**src/rtl/regfile_wr_arbiter_pkg.sv**
```systemverilog
// Shared types and constants for the regfile write-port arbiter slice.
package regfile_arb_pkg;
    localparam int DATA_W = 32;
    localparam int ADDR_W = 5;

    localparam logic [ADDR_W-1:0] X0_ADDR = '0;

    typedef struct packed {
        logic [ADDR_W-1:0] addr;
        logic [DATA_W-1:0] data;
    } wb_req_t;
endpackage

```
**src/rtl/regfile_wr_arbiter_if.sv**
```systemverilog
// Bundles both writeback requesters and the regfile write port.
interface regfile_wr_arbiter_if
    import regfile_arb_pkg::*;
();
    logic              ex_valid_i;
    logic              ex_ready_o;
    logic [ADDR_W-1:0] ex_addr_i;
    logic [DATA_W-1:0] ex_data_i;
    logic              lsu_valid_i;
    logic              lsu_ready_o;
    logic [ADDR_W-1:0] lsu_addr_i;
    logic [DATA_W-1:0] lsu_data_i;
    logic              regs_wr_en_o;
    logic [ADDR_W-1:0] rd_addr_o;
    logic [DATA_W-1:0] rd_data_o;
    logic              lsu_pending_o;

    modport slave (
        input  ex_valid_i, ex_addr_i, ex_data_i,
        input  lsu_valid_i, lsu_addr_i, lsu_data_i,
        output ex_ready_o, lsu_ready_o,
        output regs_wr_en_o, rd_addr_o, rd_data_o, lsu_pending_o
    );

    modport master (
        output ex_valid_i, ex_addr_i, ex_data_i,
        output lsu_valid_i, lsu_addr_i, lsu_data_i,
        input  ex_ready_o, lsu_ready_o,
        input  regs_wr_en_o, rd_addr_o, rd_data_o, lsu_pending_o
    );
endinterface

```
**src/rtl/regfile_wr_arbiter_fifo.sv**
```systemverilog
// Load-return FIFO; pointers carry one extra wrap bit to tell full from empty.
module wb_fifo
    import regfile_arb_pkg::*;
#(
    parameter int DEPTH = 2
) (
    input  logic    clk_i,
    input  logic    rst_i,
    input  logic    push_i,
    input  wb_req_t push_data_i,
    input  logic    pop_i,
    output logic    full_o,
    output logic    empty_o,
    output wb_req_t head_o
);
    localparam int AW = (DEPTH > 1) ? $clog2(DEPTH) : 1;

    logic [AW:0] wr_ptr_q, wr_ptr_d;
    logic [AW:0] rd_ptr_q, rd_ptr_d;
    wb_req_t     mem_q [DEPTH];
    wb_req_t     mem_d [DEPTH];
    logic        do_push, do_pop;

    assign full_o  = (wr_ptr_q[AW] != rd_ptr_q[AW]) &&
                     (wr_ptr_q[AW-1:0] == rd_ptr_q[AW-1:0]);
    assign empty_o = (wr_ptr_q == rd_ptr_q);
    assign head_o  = mem_q[rd_ptr_q[AW-1:0]];
    assign do_push = push_i && !full_o;
    assign do_pop  = pop_i && !empty_o;

    always_comb begin
        wr_ptr_d = wr_ptr_q + (AW+1)'(do_push);
        rd_ptr_d = rd_ptr_q + (AW+1)'(do_pop);
        mem_d    = mem_q;
        if (do_push) begin
            mem_d[wr_ptr_q[AW-1:0]] = push_data_i;
        end
    end

    always_ff @(posedge clk_i) begin
        if (rst_i) begin
            wr_ptr_q <= '0;
            rd_ptr_q <= '0;
        end else begin
            wr_ptr_q <= wr_ptr_d;
            rd_ptr_q <= rd_ptr_d;
        end
    end

    // Storage is never read while empty, so it needs no reset.
    always_ff @(posedge clk_i) begin
        mem_q <= mem_d;
    end
endmodule

```
**src/rtl/regfile_wr_arbiter.sv**
```systemverilog
// Shares the regfile write port between ALU writeback and buffered load returns.
module regfile_wr_arbiter
    import regfile_arb_pkg::*;
#(
    parameter int DEPTH        = 2,
    parameter int STARVE_LIMIT = 3
) (
    input logic                 clk_i,
    input logic                 rst_i,
    regfile_wr_arbiter_if.slave bus
);
    localparam int SW = $clog2(STARVE_LIMIT + 1);

    wb_req_t           head;
    wb_req_t           push_req;
    logic              full, empty;
    logic              ex_is_x0, force_pop, ex_ready, lsu_ready;
    logic              alu_win, pop, push;
    logic [SW-1:0]     starve_q, starve_d;
    logic              wr_en_q, wr_en_d;
    logic [ADDR_W-1:0] rd_addr_q, rd_addr_d;
    logic [DATA_W-1:0] rd_data_q, rd_data_d;

    assign ex_is_x0  = (bus.ex_addr_i == X0_ADDR);
    assign force_pop = !empty && (starve_q == SW'(STARVE_LIMIT));
    assign ex_ready  = !rst_i && (!force_pop || ex_is_x0);
    assign lsu_ready = !rst_i && !full;

    // x0 requests are acknowledged but never reach the port or the FIFO.
    assign alu_win  = bus.ex_valid_i && ex_ready && !ex_is_x0;
    assign pop      = !alu_win && !empty;
    assign push     = bus.lsu_valid_i && lsu_ready && (bus.lsu_addr_i != X0_ADDR);
    assign push_req = '{addr: bus.lsu_addr_i, data: bus.lsu_data_i};

    wb_fifo #(.DEPTH(DEPTH)) u_fifo (
        .clk_i       (clk_i),
        .rst_i       (rst_i),
        .push_i      (push),
        .push_data_i (push_req),
        .pop_i       (pop),
        .full_o      (full),
        .empty_o     (empty),
        .head_o      (head)
    );

    always_comb begin
        wr_en_d   = 1'b0;
        rd_addr_d = rd_addr_q;
        rd_data_d = rd_data_q;
        starve_d  = '0;
        if (alu_win) begin
            wr_en_d   = 1'b1;
            rd_addr_d = bus.ex_addr_i;
            rd_data_d = bus.ex_data_i;
            if (!empty) begin
                starve_d = (starve_q == SW'(STARVE_LIMIT)) ? starve_q : starve_q + 1'b1;
            end
        end else if (!empty) begin
            wr_en_d   = 1'b1;
            rd_addr_d = head.addr;
            rd_data_d = head.data;
        end
    end

    always_ff @(posedge clk_i) begin
        if (rst_i) begin
            wr_en_q   <= 1'b0;
            rd_addr_q <= '0;
            rd_data_q <= '0;
            starve_q  <= '0;
        end else begin
            wr_en_q   <= wr_en_d;
            rd_addr_q <= rd_addr_d;
            rd_data_q <= rd_data_d;
            starve_q  <= starve_d;
        end
    end

    assign bus.ex_ready_o    = ex_ready;
    assign bus.lsu_ready_o   = lsu_ready;
    assign bus.lsu_pending_o = !empty;
    assign bus.regs_wr_en_o  = wr_en_q;
    assign bus.rd_addr_o     = rd_addr_q;
    assign bus.rd_data_o     = rd_data_q;
endmodule

```
**src/flat_wrapper.sv**
```systemverilog
// flat-port wrapper written by rule: the top's interface ports become plain ports
module regfile_wr_arbiter_flat import regfile_arb_pkg::*;
#(
    parameter int DEPTH        = 2,
    parameter int STARVE_LIMIT = 3
)
  (clk_i, rst_i, bus_ex_valid_i, bus_ex_addr_i, bus_ex_data_i, bus_lsu_valid_i, bus_lsu_addr_i, bus_lsu_data_i, bus_ex_ready_o, bus_lsu_ready_o, bus_regs_wr_en_o, bus_rd_addr_o, bus_rd_data_o, bus_lsu_pending_o);
  regfile_wr_arbiter_if bus_i ();
  input logic clk_i;
  input logic rst_i;
  input wire logic [$bits(bus_i.ex_valid_i)-1:0] bus_ex_valid_i;
  input wire logic [$bits(bus_i.ex_addr_i)-1:0] bus_ex_addr_i;
  input wire logic [$bits(bus_i.ex_data_i)-1:0] bus_ex_data_i;
  input wire logic [$bits(bus_i.lsu_valid_i)-1:0] bus_lsu_valid_i;
  input wire logic [$bits(bus_i.lsu_addr_i)-1:0] bus_lsu_addr_i;
  input wire logic [$bits(bus_i.lsu_data_i)-1:0] bus_lsu_data_i;
  output wire logic [$bits(bus_i.ex_ready_o)-1:0] bus_ex_ready_o;
  output wire logic [$bits(bus_i.lsu_ready_o)-1:0] bus_lsu_ready_o;
  output wire logic [$bits(bus_i.regs_wr_en_o)-1:0] bus_regs_wr_en_o;
  output wire logic [$bits(bus_i.rd_addr_o)-1:0] bus_rd_addr_o;
  output wire logic [$bits(bus_i.rd_data_o)-1:0] bus_rd_data_o;
  output wire logic [$bits(bus_i.lsu_pending_o)-1:0] bus_lsu_pending_o;
  assign bus_i.ex_valid_i = bus_ex_valid_i;
  assign bus_i.ex_addr_i = bus_ex_addr_i;
  assign bus_i.ex_data_i = bus_ex_data_i;
  assign bus_i.lsu_valid_i = bus_lsu_valid_i;
  assign bus_i.lsu_addr_i = bus_lsu_addr_i;
  assign bus_i.lsu_data_i = bus_lsu_data_i;
  assign bus_ex_ready_o = bus_i.ex_ready_o;
  assign bus_lsu_ready_o = bus_i.lsu_ready_o;
  assign bus_regs_wr_en_o = bus_i.regs_wr_en_o;
  assign bus_rd_addr_o = bus_i.rd_addr_o;
  assign bus_rd_data_o = bus_i.rd_data_o;
  assign bus_lsu_pending_o = bus_i.lsu_pending_o;
  regfile_wr_arbiter #(.DEPTH(DEPTH), .STARVE_LIMIT(STARVE_LIMIT)) u_core (.clk_i(clk_i), .rst_i(rst_i), .bus(bus_i));
endmodule
```
**config.mk**
```make
export PLATFORM = asap7
export DESIGN_NAME = regfile_wr_arbiter_flat
export DESIGN_NICKNAME = d
export VERILOG_FILES = /design/src/rtl/regfile_wr_arbiter_pkg.sv /design/src/rtl/regfile_wr_arbiter_if.sv /design/src/rtl/regfile_wr_arbiter_fifo.sv /design/src/rtl/regfile_wr_arbiter.sv /design/src/flat_wrapper.sv
export SDC_FILE = /design/constraint.sdc
export NUM_CORES = 1
export LEC_CHECK = 0
export BUFFER_PORTS_ARGS = -buffer_cell BUFx4_ASAP7_75t_R
export CAP_MARGIN = 10
export CORE_ASPECT_RATIO = 1.4
export CORE_MARGIN = 0.75
export CORE_UTILIZATION = 45
export CORNER = TC
export DETAILED_ROUTE_END_ITERATION = 16
export HOLD_SLACK_MARGIN = 12.0
export PLACE_DENSITY_LB_ADDON = 0.2
export SLEW_MARGIN = 20
export SYNTH_ARGS = -nofsm -noshare
export SYNTH_HDL_FRONTEND = slang
export SYNTH_SLANG_ARGS = --single-unit
```
**constraint.sdc**
```tcl
# times in ps, capacitances in fF
create_clock -name clk_i -period 350 [get_ports clk_i]
set_clock_uncertainty 20 [all_clocks]
set_input_delay 52.5 -clock clk_i [delete_from_list [all_inputs] [get_ports clk_i]]
set_output_delay 52.5 -clock clk_i [all_outputs]
set_load 2 [all_outputs]
```
## After elaboration in Yosys (flattened, before gate mapping)

Index checks and enable logic that the tools add are counted.

- Output and inout bits: 41
- Input port bits: 78
- Register bits: 118
- Logic and storage cells: 58

- Mux-type cells: 12
- Equal/unequal tests: 5
- Add/sub/neg operators: 3
- Reductions and logical operators: 22
- $lt $le $gt $ge: 3
- Bitwise gates (word level): 3

Operators with widths:

| operator | number |
|---|---|
| 2-to-1 mux 37 bit | 4 |
| bitwise mux 74 bit | 1 |
| 2-to-1 mux 32 bit | 2 |
| demux 37 bit (select 1 bit) | 1 |
| logical AND 1 bit | 12 |
| 2-to-1 mux 5 bit | 2 |
| zero test 1 bit | 6 |
| zero test 5 bit | 1 |
| nonzero test 5 bit | 1 |
| adder 2 x 1 -> 2 bit | 2 |
| greater-or-equal comparator 2 bit (second input constant) | 2 |
| inverter 1 -> 2 bit | 2 |
| OR reduction 3 bit | 1 |
| adder 2 x 1 -> 2 bit (second input constant) | 1 |
| == test 2 bit | 1 |
| == test 2 bit (second input constant) | 1 |
| < comparator 2 x 1 -> 1 bit (second input constant) | 1 |
| 2-to-1 mux 1 bit | 2 |
| inequality test 2 bit (second input constant) | 1 |
| == test 1 bit | 1 |
| logical OR 1 bit | 1 |
| inequality test 1 bit | 1 |
| inverter 1 bit | 1 |

## Depth between registers and ports, before layout

Gate-level depths: netlist (run 1).

- Depth after elaboration: 12
- Mapped depth: 8
- Depth with buffers taken out: 5

## By module

From an unflattened synthesis (run 1), not the netlist that was laid out.

- Cells, all modules: 635
- Area total of the unflattened synthesis: 85.978 um^2

Modules (own cells, without submodules):

| module | times used | area an instance (um^2) | cells an instance | sequential area each (um^2) |
|---|---|---|---|---|
| wb_fifo | 1 | 55.958 | 405 | 22.745 |
| regfile_wr_arbiter | 1 | 30.020 | 230 | 11.664 |

## Worst setup path before layout (run 1)

Ideal clock, no wire load.

- Kind: in2reg
- Start: in bus_ex_addr_i[4]
- End: reg u_core.u_fifo.rd_ptr_q[1]
- Arrival time: 238.4 ps
- Path slack: 70.2 ps
- Path buffers: 2
- Required time: 308.6 ps
- Library setup time: 21.4 ps
- Stages on the path: 6
- Cell sequence: OR5x1 > AND4x1 > BUFx3 > BUFx12f > OR5x1 > OAI21x1

- Word-level cells in the longest chain between the ends: 9
- Elaborated cells between the ends (all ways): 10
- Classes of those cells: add/sub (1); reduce/logical (9)

RTL lines:

| what | line | source |
|---|---|---|
| start, declared | flat_wrapper.sv:12 | `input wire logic [$bits(bus_i.ex_addr_i)-1:0] bus_ex_addr_i;` |
| zero test 5 bit (*) | regfile_wr_arbiter.sv:24 | `assign ex_is_x0 = (bus.ex_addr_i == X0_ADDR);` |
| logical OR 1 bit | regfile_wr_arbiter.sv:26 | `assign ex_ready = !rst_i && (!force_pop \|\| ex_is_x0);` |
| logical AND 1 bit | regfile_wr_arbiter.sv:26 |  |
| logical AND 1 bit | regfile_wr_arbiter.sv:30 | `assign alu_win = bus.ex_valid_i && ex_ready && !ex_is_x0;` |
| logical AND 1 bit (*) | regfile_wr_arbiter.sv:30 |  |
| zero test 1 bit (*) | regfile_wr_arbiter.sv:31 | `assign pop = !alu_win && !empty;` |
| logical AND 1 bit (*) | regfile_wr_arbiter.sv:31 |  |
| logical AND 1 bit (*) | regfile_wr_arbiter_fifo.sv:29 | `assign do_pop = pop_i && !empty_o;` |
| adder 2 x 1 -> 2 bit (*) | regfile_wr_arbiter_fifo.sv:33 | `rd_ptr_d = rd_ptr_q + (AW+1)'(do_pop);` |
| end signal, assigned | regfile_wr_arbiter_fifo.sv:46 | `rd_ptr_q <= rd_ptr_d;` |
| end, declared | regfile_wr_arbiter_fifo.sv:19 | `logic [AW:0] rd_ptr_q, rd_ptr_d;` |

Mark *: on every way between the ends. The rest lies on a longest branch, timed or not.
A chain may end at the register's enable or synchronous reset.

## Final worst setup path (run 1)

- Start: reg u_core.u_fifo.wr_ptr_q[0]
- End: out bus_ex_ready_o

- Word-level cells in the longest chain between the ends: 6

RTL lines:

| what | line | source |
|---|---|---|
| start, declared | regfile_wr_arbiter_fifo.sv:18 | `logic [AW:0] wr_ptr_q, wr_ptr_d;` |
| start signal, assigned | regfile_wr_arbiter_fifo.sv:45 | `wr_ptr_q <= wr_ptr_d;` |
| == test 2 bit | regfile_wr_arbiter_fifo.sv:26 | `assign empty_o = (wr_ptr_q == rd_ptr_q);` |
| zero test 1 bit | regfile_wr_arbiter.sv:25 | `assign force_pop = !empty && (starve_q == SW'(STARVE_LIMIT));` |
| logical AND 1 bit | regfile_wr_arbiter.sv:25 |  |
| zero test 1 bit | regfile_wr_arbiter.sv:26 |  |
| logical OR 1 bit | regfile_wr_arbiter.sv:26 |  |
| logical AND 1 bit | regfile_wr_arbiter.sv:26 |  |
| end, declared | flat_wrapper.sv:17 | `output wire logic [$bits(bus_i.ex_ready_o)-1:0] bus_ex_ready_o;` |

No other way between the ends.

==> key figures, run 1 <==
Placed design
  – Placed insts: 908
  – DP HPWL: 1400 um
  – Post-Place Setup Slack: 18.8 ps
  – Gpl congestion: 0.572
  – Number of port buffers: 118

Timing
  – Post-layout min period: 346 ps
  – Final hold viol count: 0
  – Worst Slack Setup Final: 4.47 ps
  – Slew @ Worst Pin: 169 ps
  – Fmax: 2890 MHz
  – Final period util: 98.7%
  – Final setup viols: 0
  – Slew Viols, Final: 0
  – Unrepaired setup endpoints after global routing: true
  – Relative slew slack: 47.1%
  – Final setup TNS: 0 ps

Worst setup path
  – Critical path launch point type: flop
  – Critical path's slowest cell: DFFHQNx2
  – Crit-path max FO: 3
  – Max incr delay on CP: 64 ps
  – CP delay by family, top: flip-flops
  – Crit. End Element: primary output
  – Worst r2r path cells: 6
  – Buf/Inv on CP: 3
  – Worst Path Required: 278 ps
  – CP Depth: 6
  – Crit path cell chain: XNOR2x1 -> BUFx6f -> AO21x1 -> INVx1 -> AOI21x1 -> BUFx4f
  – Critical path class: flop to primary output
  – Flop-to-flop setup slack: 15 ps
  – WP data arrival: 273 ps

Worst hold path
  – Hold Crit Class: input pin to flop
  – Worst hold path depth: 4

Logic synthesis
  – Distinct cells, synth: 31
  – Area contributors post-synth: DFFHQNx1 38%, OA21x2 6.8%, INVx1 5.8%
  – Yosys top cell area share: 38.4%
  – Synthesized area per cell: 0.126 sq um
  – Async SR Flop Fraction: 0%
  – Post-synth net total: 791
  – Top_reg_cell synth: DFFHQNx1
  – Flops & latches, synth: 118
  – YS warnings: 1
  – Post-synthesis sequential area ratio: 38.4%
  – Post-Syn Area: 89.7 sq um
  – Area leader, netlist: DFFHQNx1
  – Synth Instances: 713

Route
  – Vias: 7,378
  – Drt total wl: 2150 um
  – Drt via density: 6.76
  – Antenna viol nets, final: 0
  – Wirelength per Cell: 1.97 um
  – DRT Pass-1 Iters: 6
  – DRC Markers: 0
  – DRT iter0 DRCs: 106

Final layout
  – Final Non-Filler Cells: 1,092
  – Commonest non-fill, non-tap cells in the layout: 144 x BUFx2, 118 x BUFx4, 117 x INVx1, 117 x DFFHQNx1, 60 x OA21x2
  – Most common cell after layout, fill and taps aside: BUFx2
  – Util after Layout: 61.2%
  – Area Growth Syn to Fin: 33.5%
  – Fraction of layout cells with a size suffix above 1: 47.9%
  – Fin nets: 1,035
  – FILL cells: 997
  – ANT cells: 0

GRT
  – M4 GRT Util: 2.27%
  – First-pass GRT wire length: 3300 um
  – Largest net degree at the start of global routing: 77
  – GR M3 Demand/Resource: 22.3%
  – Total global routing overflow: 0
  – Grt peak-use layer: M2
  – Overall routing resource usage: 10.6%
  – Vias in the first global route: 6,974
  – M2 usage: 24.0%

Die
  – Row count: 61
  – Die span in y: 18.2 um
  – Io pins: 119
  – Die width: 13.4 um
  – Die Area: 244 sq um
  – Initial Util: 45.8%
  – Core box area: 196 sq um

Pwr
  – Power per cell area: 17,300 mW/mm^2
  – Leak: 108 nW
  – Peak VDD IR: 5.59 mV

Clocking
  – CTS tree: done
  – CTS Root Cell: BUFx4
  – Latest clock arrival within the worst-skew pair: 85 ps
  – Clock Sinks: 118
  – CTS Buffer Depth: 2
  – H-tree levels: 4
  – TritonCTS buffer count: 17
  – Clk pin slew, worst setup/hold paths: 15 ps

Job
  – Max cap viols: 0

Run status
  – Run status: complete, no violations
[tightest hold or removal path, cell delays in order]
cell and delay [ps]:
BUFx2 15, BUFx4 24, AND3x1 16, OA31x2 23
[per-stage QoR]
| stage | area, sq um | total power [mW] | hold slack, ps |
|---|---|---|---|
| final | 120 | 2.08 | 15.8 |
| after global routing | 120 | 2.14 | 12.2 |
| after CTS | 118 | 2.07 | 12.1 |
| after detailed placement | 102 | 1.49 | 38.7 |
| after global placement | 102 | 1.48 | 38.2 |
| after floorplan | 89.7 | 1.35 | 36.6 |
[power breakdown]
group / switching (mW) / internal, mW / leakage, nW
Sequential: 0.0739 / 0.656 / 26.9
Combinational: 0.373 / 0.427 / 71.6
Clock: 0.177 / 0.369 / 9.64
Total: 0.624 / 1.45 / 108
[area by class of cell]
type | instances | area (sq um) | share of cell area, %
flip-flops and latches | 118 | 34.4 | 28.8
multi-input cells | 403 | 43.9 | 36.7
well taps | 122 | 3.56 | 2.97
clock inverters | 5 | 0.423 | 0.353
repair buffers | 297 | 26.1 | 21.8
clock buffers | 27 | 6.04 | 5.04
inverters | 120 | 5.32 | 4.45
[final timing paths]
kind / end / from
setup / recovery: bus_ex_ready_o / u_core.u_fifo.wr_ptr_q[0]$_SDFF_PP0_
setup reg to reg: u_core.u_fifo.mem_q[27]$_DFFE_PP_ / u_core.u_fifo.wr_ptr_q[0]$_SDFF_PP0_
hold / removal: u_core.bus.rd_data_o[26]$_SDFFE_PP0P_ / bus_ex_data_i[26]
hold reg to reg: u_core.starve_q[0]$_SDFFE_PP0N_ / u_core.starve_q[0]$_SDFFE_PP0N_
[state kept, by name (all words and copies together) (netlist names)]
name / count
u_core.u_fifo.mem_q: 74
u_core.u_fifo.wr_ptr_q: 2
u_core.bus.rd_addr_o: 5
u_core.starve_q: 2
u_core.bus.regs_wr_en_o: 1
u_core.bus.rd_data_o: 32
u_core.u_fifo.rd_ptr_q: 2
[Yosys cell counts (all sizes together), types with 3 or more instances]
library cell and count:
AND2 39, AND3 56, AND4 39, AO21 58
AO221 19, BUF 72, DFFHQN 118, INV 120
NOR3 20, OA21 60, OA31 16, OAI22 19
OR2 3, OR3 20, OR4 38, OR5 3
[kinds of logic after synthesis]
kind of cell    synth area share [%]
compound gates                  23.5
xor+xnor                       0.732
buf+inv                         12.7
flops                           38.4
simple gates                    24.6
[routing by layer]
layer,routed length (um),vias to the layer above
M2,835,3882
M4,164,89
M5,65,0
M6,0,0
M1,-,2959
M7,0,-
M3,1080,448
[what timing repair did]
| action | in CTS | in global routing |
|---|---|---|
| pin swaps | 2 | 3 |
| endpoints found under the hold margin | 115 | 24 |
| setup buffers | 8 | 2 |
| setup endpoints to repair | 3 | 12 |
| gates resized for setup | 9 | 4 |
| hold buffers | 119 | 23 |
| gates cloned | 1 | 0 |
Power figures use the tool's default switching activity.
==> run 2: changes to the inputs <==
Settings changed: CORE_UTILIZATION 45 to 35.
==> run 2 against run 1 <==
Against the previous run: first-iteration DRC count grew 21%; sequential power is essentially flat; total power shrank 2.4%; routed wire length grew 4.5%; register-to-register slack lost 6 ps; via count grew 1.2%; combinational power grew 1%; largest cell class unchanged; highest routed layer unchanged.
==> key figures, run 2 (synthesis gave the netlist of run 1 again) <==
GRT
  – Total global routing overflow: 0
  – First-pass GRT wire length: 3500 um
  – Largest net degree at the start of global routing: 79
  – Overall routing resource usage: 8.95%
  – Vias in the first global route: 7,142

Worst setup path
  – Max incr delay on CP: 66 ps
  – Crit path cell chain: XNOR2x1 -> BUFx3 -> AO21x2 -> INVx4 -> BUFx4
  – Crit-path max FO: 4
  – CP delay by family, top: flip-flops
  – Worst Path Required: 278 ps
  – Crit. End Element: primary output
  – WP data arrival: 273 ps
  – Critical path class: flop to primary output
  – Critical path's slowest cell: DFFHQNx2
  – Critical path launch point type: flop
  – Buf/Inv on CP: 3

Clocking
  – CTS Root Cell: BUFx4
  – Clock Sinks: 118
  – Clk pin slew, worst setup/hold paths: 14 ps
  – CTS Buffer Depth: 2
  – H-tree levels: 4
  – Latest clock arrival within the worst-skew pair: 83 ps
  – CTS tree: done
  – TritonCTS buffer count: 17

Pwr
  – Logic pwr share: 40.1%
  – Leak: 108 nW
  – Power per cell area: 16,800 mW/mm^2
  – Peak VDD IR: 3.95 mV
  – Design Power: 2.03 mW
  – Switching Fraction: 30.5%
  – Sequential Power Share: 36.0%
  – Net Sw Power: 0.618 mW
  – Power share of the clock group: 23.9%
  – Internal power: 1.41 mW

Placed design
  – Placed insts: 925
  – Number of port buffers: 118
  – DP HPWL: 1480 um
  – Gpl congestion: 0.547
  – Placed cell areas: 103 sq um

Final layout
  – Max reg flops: 74
  – Area Growth Syn to Fin: 34.5%
  – Fin nets: 1,049
  – Commonest non-fill, non-tap cells in the layout: 155 x BUFx2, 118 x BUFx4, 117 x INVx1, 117 x DFFHQNx1, 60 x OA21x2
  – Fraction of layout cells with a size suffix above 1: 48.6%
  – Largest register by flop count: u_core.u_fifo.mem_q
  – Finished Cell Area: 121 sq um
  – FILL cells: 1,306
  – Most common cell after layout, fill and taps aside: BUFx2
  – ANT cells: 0
  – Final Non-Filler Cells: 1,121

Timing
  – Fmax: 2900 MHz
  – Final hold viol count: 0
  – Unrepaired setup endpoints after global routing: true
  – Slew @ Worst Pin: 157 ps
  – Relative slew slack: 51.0%
  – Final period util: 98.6%
  – Slew Viols, Final: 0
  – Post-layout min period: 345 ps
  – Final setup viols: 0

Die
  – Initial Util: 35.7%
  – Die span in y: 20.4 um
  – Io pins: 119
  – Die width: 15.0 um
  – Row count: 69
  – Die Area: 307 sq um
  – Core box area: 252 sq um

Worst hold path
  – Hold Crit Class: input pin to flop

Route
  – Vias: 7,467
  – DRC Markers: 0
  – Drt total wl: 2250 um
  – M4 wire len: 169 um
  – M3 wire length: 1100 um
  – Antenna viol nets, final: 0
  – DR top layer: M5
  – DRT Pass-1 Iters: 4
  – Drt via density: 6.66
  – Wire length on M2: 902 um
  – Wirelength per Cell: 2.00 um
  – DRT iter0 DRCs: 128

Job
  – Max cap viols: 0

Run status
  – Run status: complete, no violations
## run 2: cell count changes in the layout (fill, tap and decap cells not counted), sizes merged
cell	change
BUF	+15
INV	-2
## run 2: what timing repair did
item / CTS / global route
resized for setup: 4 / 3
pin swaps: 2 / 2
hold endpoints to repair: 115 / 7
setup buffers: 5 / 5
setup endpoints to repair: 3 / 2
gates cloned: 0 / 0
hold buffers: 148 / 7
## run 2: tightest hold or removal path: stages
cell and delay, ps:
BUFx2 14, BUFx4 24, BUFx2 26, NOR3x1 15
## run 2: cell type report
| type | instances | area [sq um] | share of cell area (%) |
|---|---|---|---|
| multi-input cells | 403 | 43.9 | 36.4 |
| flip-flops and latches | 118 | 34.4 | 28.5 |
| repair buffers | 311 | 27.3 | 22.6 |
| clock buffers | 28 | 5.41 | 4.49 |
| inverters | 120 | 5.34 | 4.43 |
| well taps | 138 | 4.02 | 3.34 |
| clock inverters | 3 | 0.219 | 0.181 |
## run 2: path summary, 6_finish.rpt
path	end	startpoint	depth (start not counted)	slack, ps
worst max-delay path	bus_lsu_ready_o	u_core.u_fifo.wr_ptr_q[0]$_SDFF_PP0_	5	5
worst min-delay path	u_core.u_fifo.rd_ptr_q[0]$_SDFF_PP0_	rst_i	4	17
worst max register to register	u_core.u_fifo.mem_q[71]$_DFFE_PP_	u_core.u_fifo.wr_ptr_q[0]$_SDFF_PP0_	8	9
worst min register to register	u_core.starve_q[0]$_SDFFE_PP0N_	u_core.starve_q[0]$_SDFFE_PP0N_	1	40
## run 2: metrics by stage
| stage | utilization (%) | setup slack (ps) | hold slack, ps | TNS [ps] |
|---|---|---|---|---|
| floorplan | - | 70.2 | 36.6 | 0 |
| global placement | 40.8 | 30.9 | 38.4 | 0 |
| detailed placement | 40.8 | 26.6 | 39.0 | 0 |
| CTS | 47.5 | 0.378 | 12.3 | 0 |
| global route | 47.9 | -5.64 | 13.1 | -5.97 |
| finish | 47.9 | 4.81 | 17.3 | 0 |
## run 2: metal layers
metal / vias up / track usage [%]
M3: 403 / 18.5
M2: 3994 / 20.4
M1: 2987 / -
M7: - / 0
M4: 83 / 2.13
M6: 0 / 0
M5: 0 / 2.44
## run 2: power by group through the flow
stage          clock network, mW  logic (mW)  registers [mW]
5_1_grt                    0.503       0.850           0.736
3_3_place_gp                   0       0.755           0.740
6_report                   0.485       0.812           0.728
2_1_floorplan                  0       0.620           0.729
4_1_cts                    0.489       0.804           0.729
3_5_place_dp                   0       0.761           0.742
==> run 3: changes to the inputs <==
Settings changed: CORE_UTILIZATION 35 to 50.
==> run 3 against run 2 <==
Against the previous run: sequential cell count unchanged; sequential share of layout area up 0.39 points; critical path depth up 1; combinational power shrank 0.6%; final area down 1.4%; total power grew 0.44%.
==> key figures, run 3 (synthesis gave the netlist of run 1 again) <==
Pwr
  – Leak: 107 nW
  – Power per cell area: 17,100 mW/mm^2
  – Peak VDD IR: 9.80 mV

Die
  – Initial Util: 50.7%
  – Row count: 58
  – Core box area: 177 sq um
  – Die width: 12.8 um
  – Io pins: 119
  – Die Area: 222 sq um
  – Die span in y: 17.3 um

Final layout
  – Most common cell after layout, fill and taps aside: BUFx2
  – Max reg flops: 74
  – Commonest non-fill, non-tap cells in the layout: 142 x BUFx2, 119 x BUFx4, 117 x INVx1, 117 x DFFHQNx1, 60 x OA21x2
  – Finished Cell Area: 119 sq um
  – Fraction of layout cells with a size suffix above 1: 47.8%
  – FILL cells: 875
  – Util after Layout: 67.3%
  – ANT cells: 0
  – Area Growth Syn to Fin: 32.7%
  – Fin nets: 1,034
  – Largest register by flop count: u_core.u_fifo.mem_q

Worst setup path
  – Crit. End Element: primary output
  – RR Endpoint: u_core.u_fifo.wr_ptr_q[0]$_SDFF_PP0_
  – CP delay by family, top: flip-flops
  – Buf/Inv on CP: 3
  – Worst r2r path cells: 7
  – Critical path class: flop to primary output
  – WP data arrival: 273 ps
  – Worst Path Required: 278 ps
  – Flop-to-flop setup slack: 20 ps
  – Critical path's slowest cell: DFFHQNx1
  – R2r startpoint: u_core.u_fifo.wr_ptr_q[0]$_SDFF_PP0_
  – Crit-path max FO: 3
  – Critical path launch point type: flop
  – Max incr delay on CP: 59 ps
  – Crit path cell chain: BUFx3 -> XNOR2x2 -> AO21x1 -> INVx1 -> AOI21x1 -> BUFx4f

Placed design
  – Number of port buffers: 118
  – Placed cell areas: 101 sq um
  – Gpl congestion: 0.552
  – Post-Place Setup Slack: 21.7 ps
  – DP HPWL: 1360 um

Clocking
  – Clk pin slew, worst setup/hold paths: 16 ps
  – CTS Buffer Depth: 2
  – CTS Root Cell: BUFx4
  – TritonCTS buffer count: 17
  – CTS tree: done
  – Clock Sinks: 118
  – Latest clock arrival within the worst-skew pair: 83 ps
  – H-tree levels: 4

Route
  – Antenna viol nets, final: 0
  – M4 wire len: 202 um
  – Drt total wl: 2170 um
  – DRT iter0 DRCs: 220
  – M3 wire length: 1130 um
  – DRC Markers: 0
  – Wire length on M2: 795 um
  – Drt via density: 6.92
  – DRT Pass-1 Iters: 4
  – Vias: 7,498
  – Wirelength per Cell: 2.00 um

Timing
  – Final period util: 98.8%
  – Slew @ Worst Pin: 119 ps
  – Slew Viols, Final: 0
  – Hold_ws: 14.1 ps
  – Post-layout min period: 346 ps
  – Final setup viols: 0
  – Fmax: 2890 MHz
  – Worst Slack Setup Final: 4.14 ps
  – Relative slew slack: 62.9%
  – Final hold viol count: 0
  – Unrepaired setup endpoints after global routing: true

GRT
  – Largest net degree at the start of global routing: 79
  – Overall routing resource usage: 11.7%
  – Total global routing overflow: 0
  – First-pass GRT wire length: 3370 um
  – Vias in the first global route: 6,992

Run status
  – Run status: complete, no violations

Worst hold path
  – Hold Crit Start: bus_ex_data_i[27]
  – Hold EP: u_core.bus.rd_data_o[27]$_SDFFE_PP0P_
  – Hold Crit Class: input pin to flop
  – Worst hold path depth: 4

Job
  – Max cap viols: 0
==> run 3: cell types whose count changed in the layout (fill, tap and decap cells not counted) <==
cell / change
BUFx2: -13
AND2x6: -1
BUFx24: +2
INVx2: +1
INVx4: -1
BUFx10: -4
AND2x2: +1
BUFx12f: +1
BUFx6f: -3
BUFx4: +1
INVx5: +3
BUFx3: -2
INVx3: +1
BUFx4f: -1
==> run 3: layout make-up <==
type	count	area [sq um]	share of cell area (%)
Clock buffer	24	5.23	4.40
Tap cell	116	3.38	2.84
Inverter	120	5.31	4.46
Sequential cell	118	34.4	28.9
Multi-Input combinational cell	403	43.8	36.8
Timing Repair Buffer	296	26.2	22.0
Clock inverter	7	0.598	0.503
==> run 3: repair_timing <==
action / in CTS / in global routing
cloned: 2 / 1
hold buffers: 124 / 17
resized for setup: 11 / 2
endpoints found under the hold margin: 113 / 17
pin swaps: 1 / 2
endpoints found under the setup margin: 3 / 3
setup buffers: 7 / 2
==> run 3: tightest hold or removal path: stages <==
cell and delay (ps):
BUFx2 15, BUFx4 24, AND3x1 16, OA31x2 23
==> run 3: worst max-delay path by stage <==
| stage | startpoint | slack (ps) | cells past startpoint | to |
|---|---|---|---|---|
| global route | u_core.u_fifo.rd_ptr_q[1]$_SDFF_PP0_ | -6 | 6 | bus_ex_ready_o |
| detailed placement | u_core.u_fifo.rd_ptr_q[1]$_SDFF_PP0_ | 22 | 6 | u_core.u_fifo.mem_q[58]$_DFFE_PP_ |
| finish | u_core.u_fifo.rd_ptr_q[1]$_SDFF_PP0_ | 4 | 6 | bus_ex_ready_o |
| floorplan | bus_ex_addr_i[4] | 70 | 6 | u_core.u_fifo.rd_ptr_q[1]$_SDFF_PP0_ |
| CTS | u_core.u_fifo.wr_ptr_q[0]$_SDFF_PP0_ | 1 | 5 | bus_lsu_ready_o |
| global placement | u_core.u_fifo.rd_ptr_q[1]$_SDFF_PP0_ | 27 | 6 | u_core.u_fifo.mem_q[58]$_DFFE_PP_ |
==> run 3: through the flow <==
| step | cells | total power [mW] | setup TNS (ps) |
|---|---|---|---|
| 2_1_floorplan | 713 | 1.35 | 0 |
| 4_1_cts | 1064 | 2.02 | 0 |
| 3_3_place_gp | 900 | 1.48 | 0 |
| 5_1_grt | 1084 | 2.09 | -8.84 |
| 6_report | 1084 | 2.03 | 0 |
| 3_5_place_dp | 900 | 1.49 | 0 |
==> run 3: metal layers <==
metal / up-vias / GRT usage, % / share of wire (%)
M1: 2957 / - / -
M4: 70 / 2.81 / 9.3
M5: 0 / 2.44 / 1.9
M2: 3969 / 26.5 / 37
M3: 502 / 24.9 / 52
M6: 0 / 0 / 0
M7: - / 0 / 0
==> run 3: power by group <==
group | total (mW) | switching, mW | internal (mW) | leakage (nW)
combinational | 0.807 | 0.379 | 0.428 | 71.8
sequential | 0.728 | 0.0723 | 0.656 | 26.9
clock | 0.499 | 0.178 | 0.321 | 8.59
total | 2.03 | 0.629 | 1.41 | 107
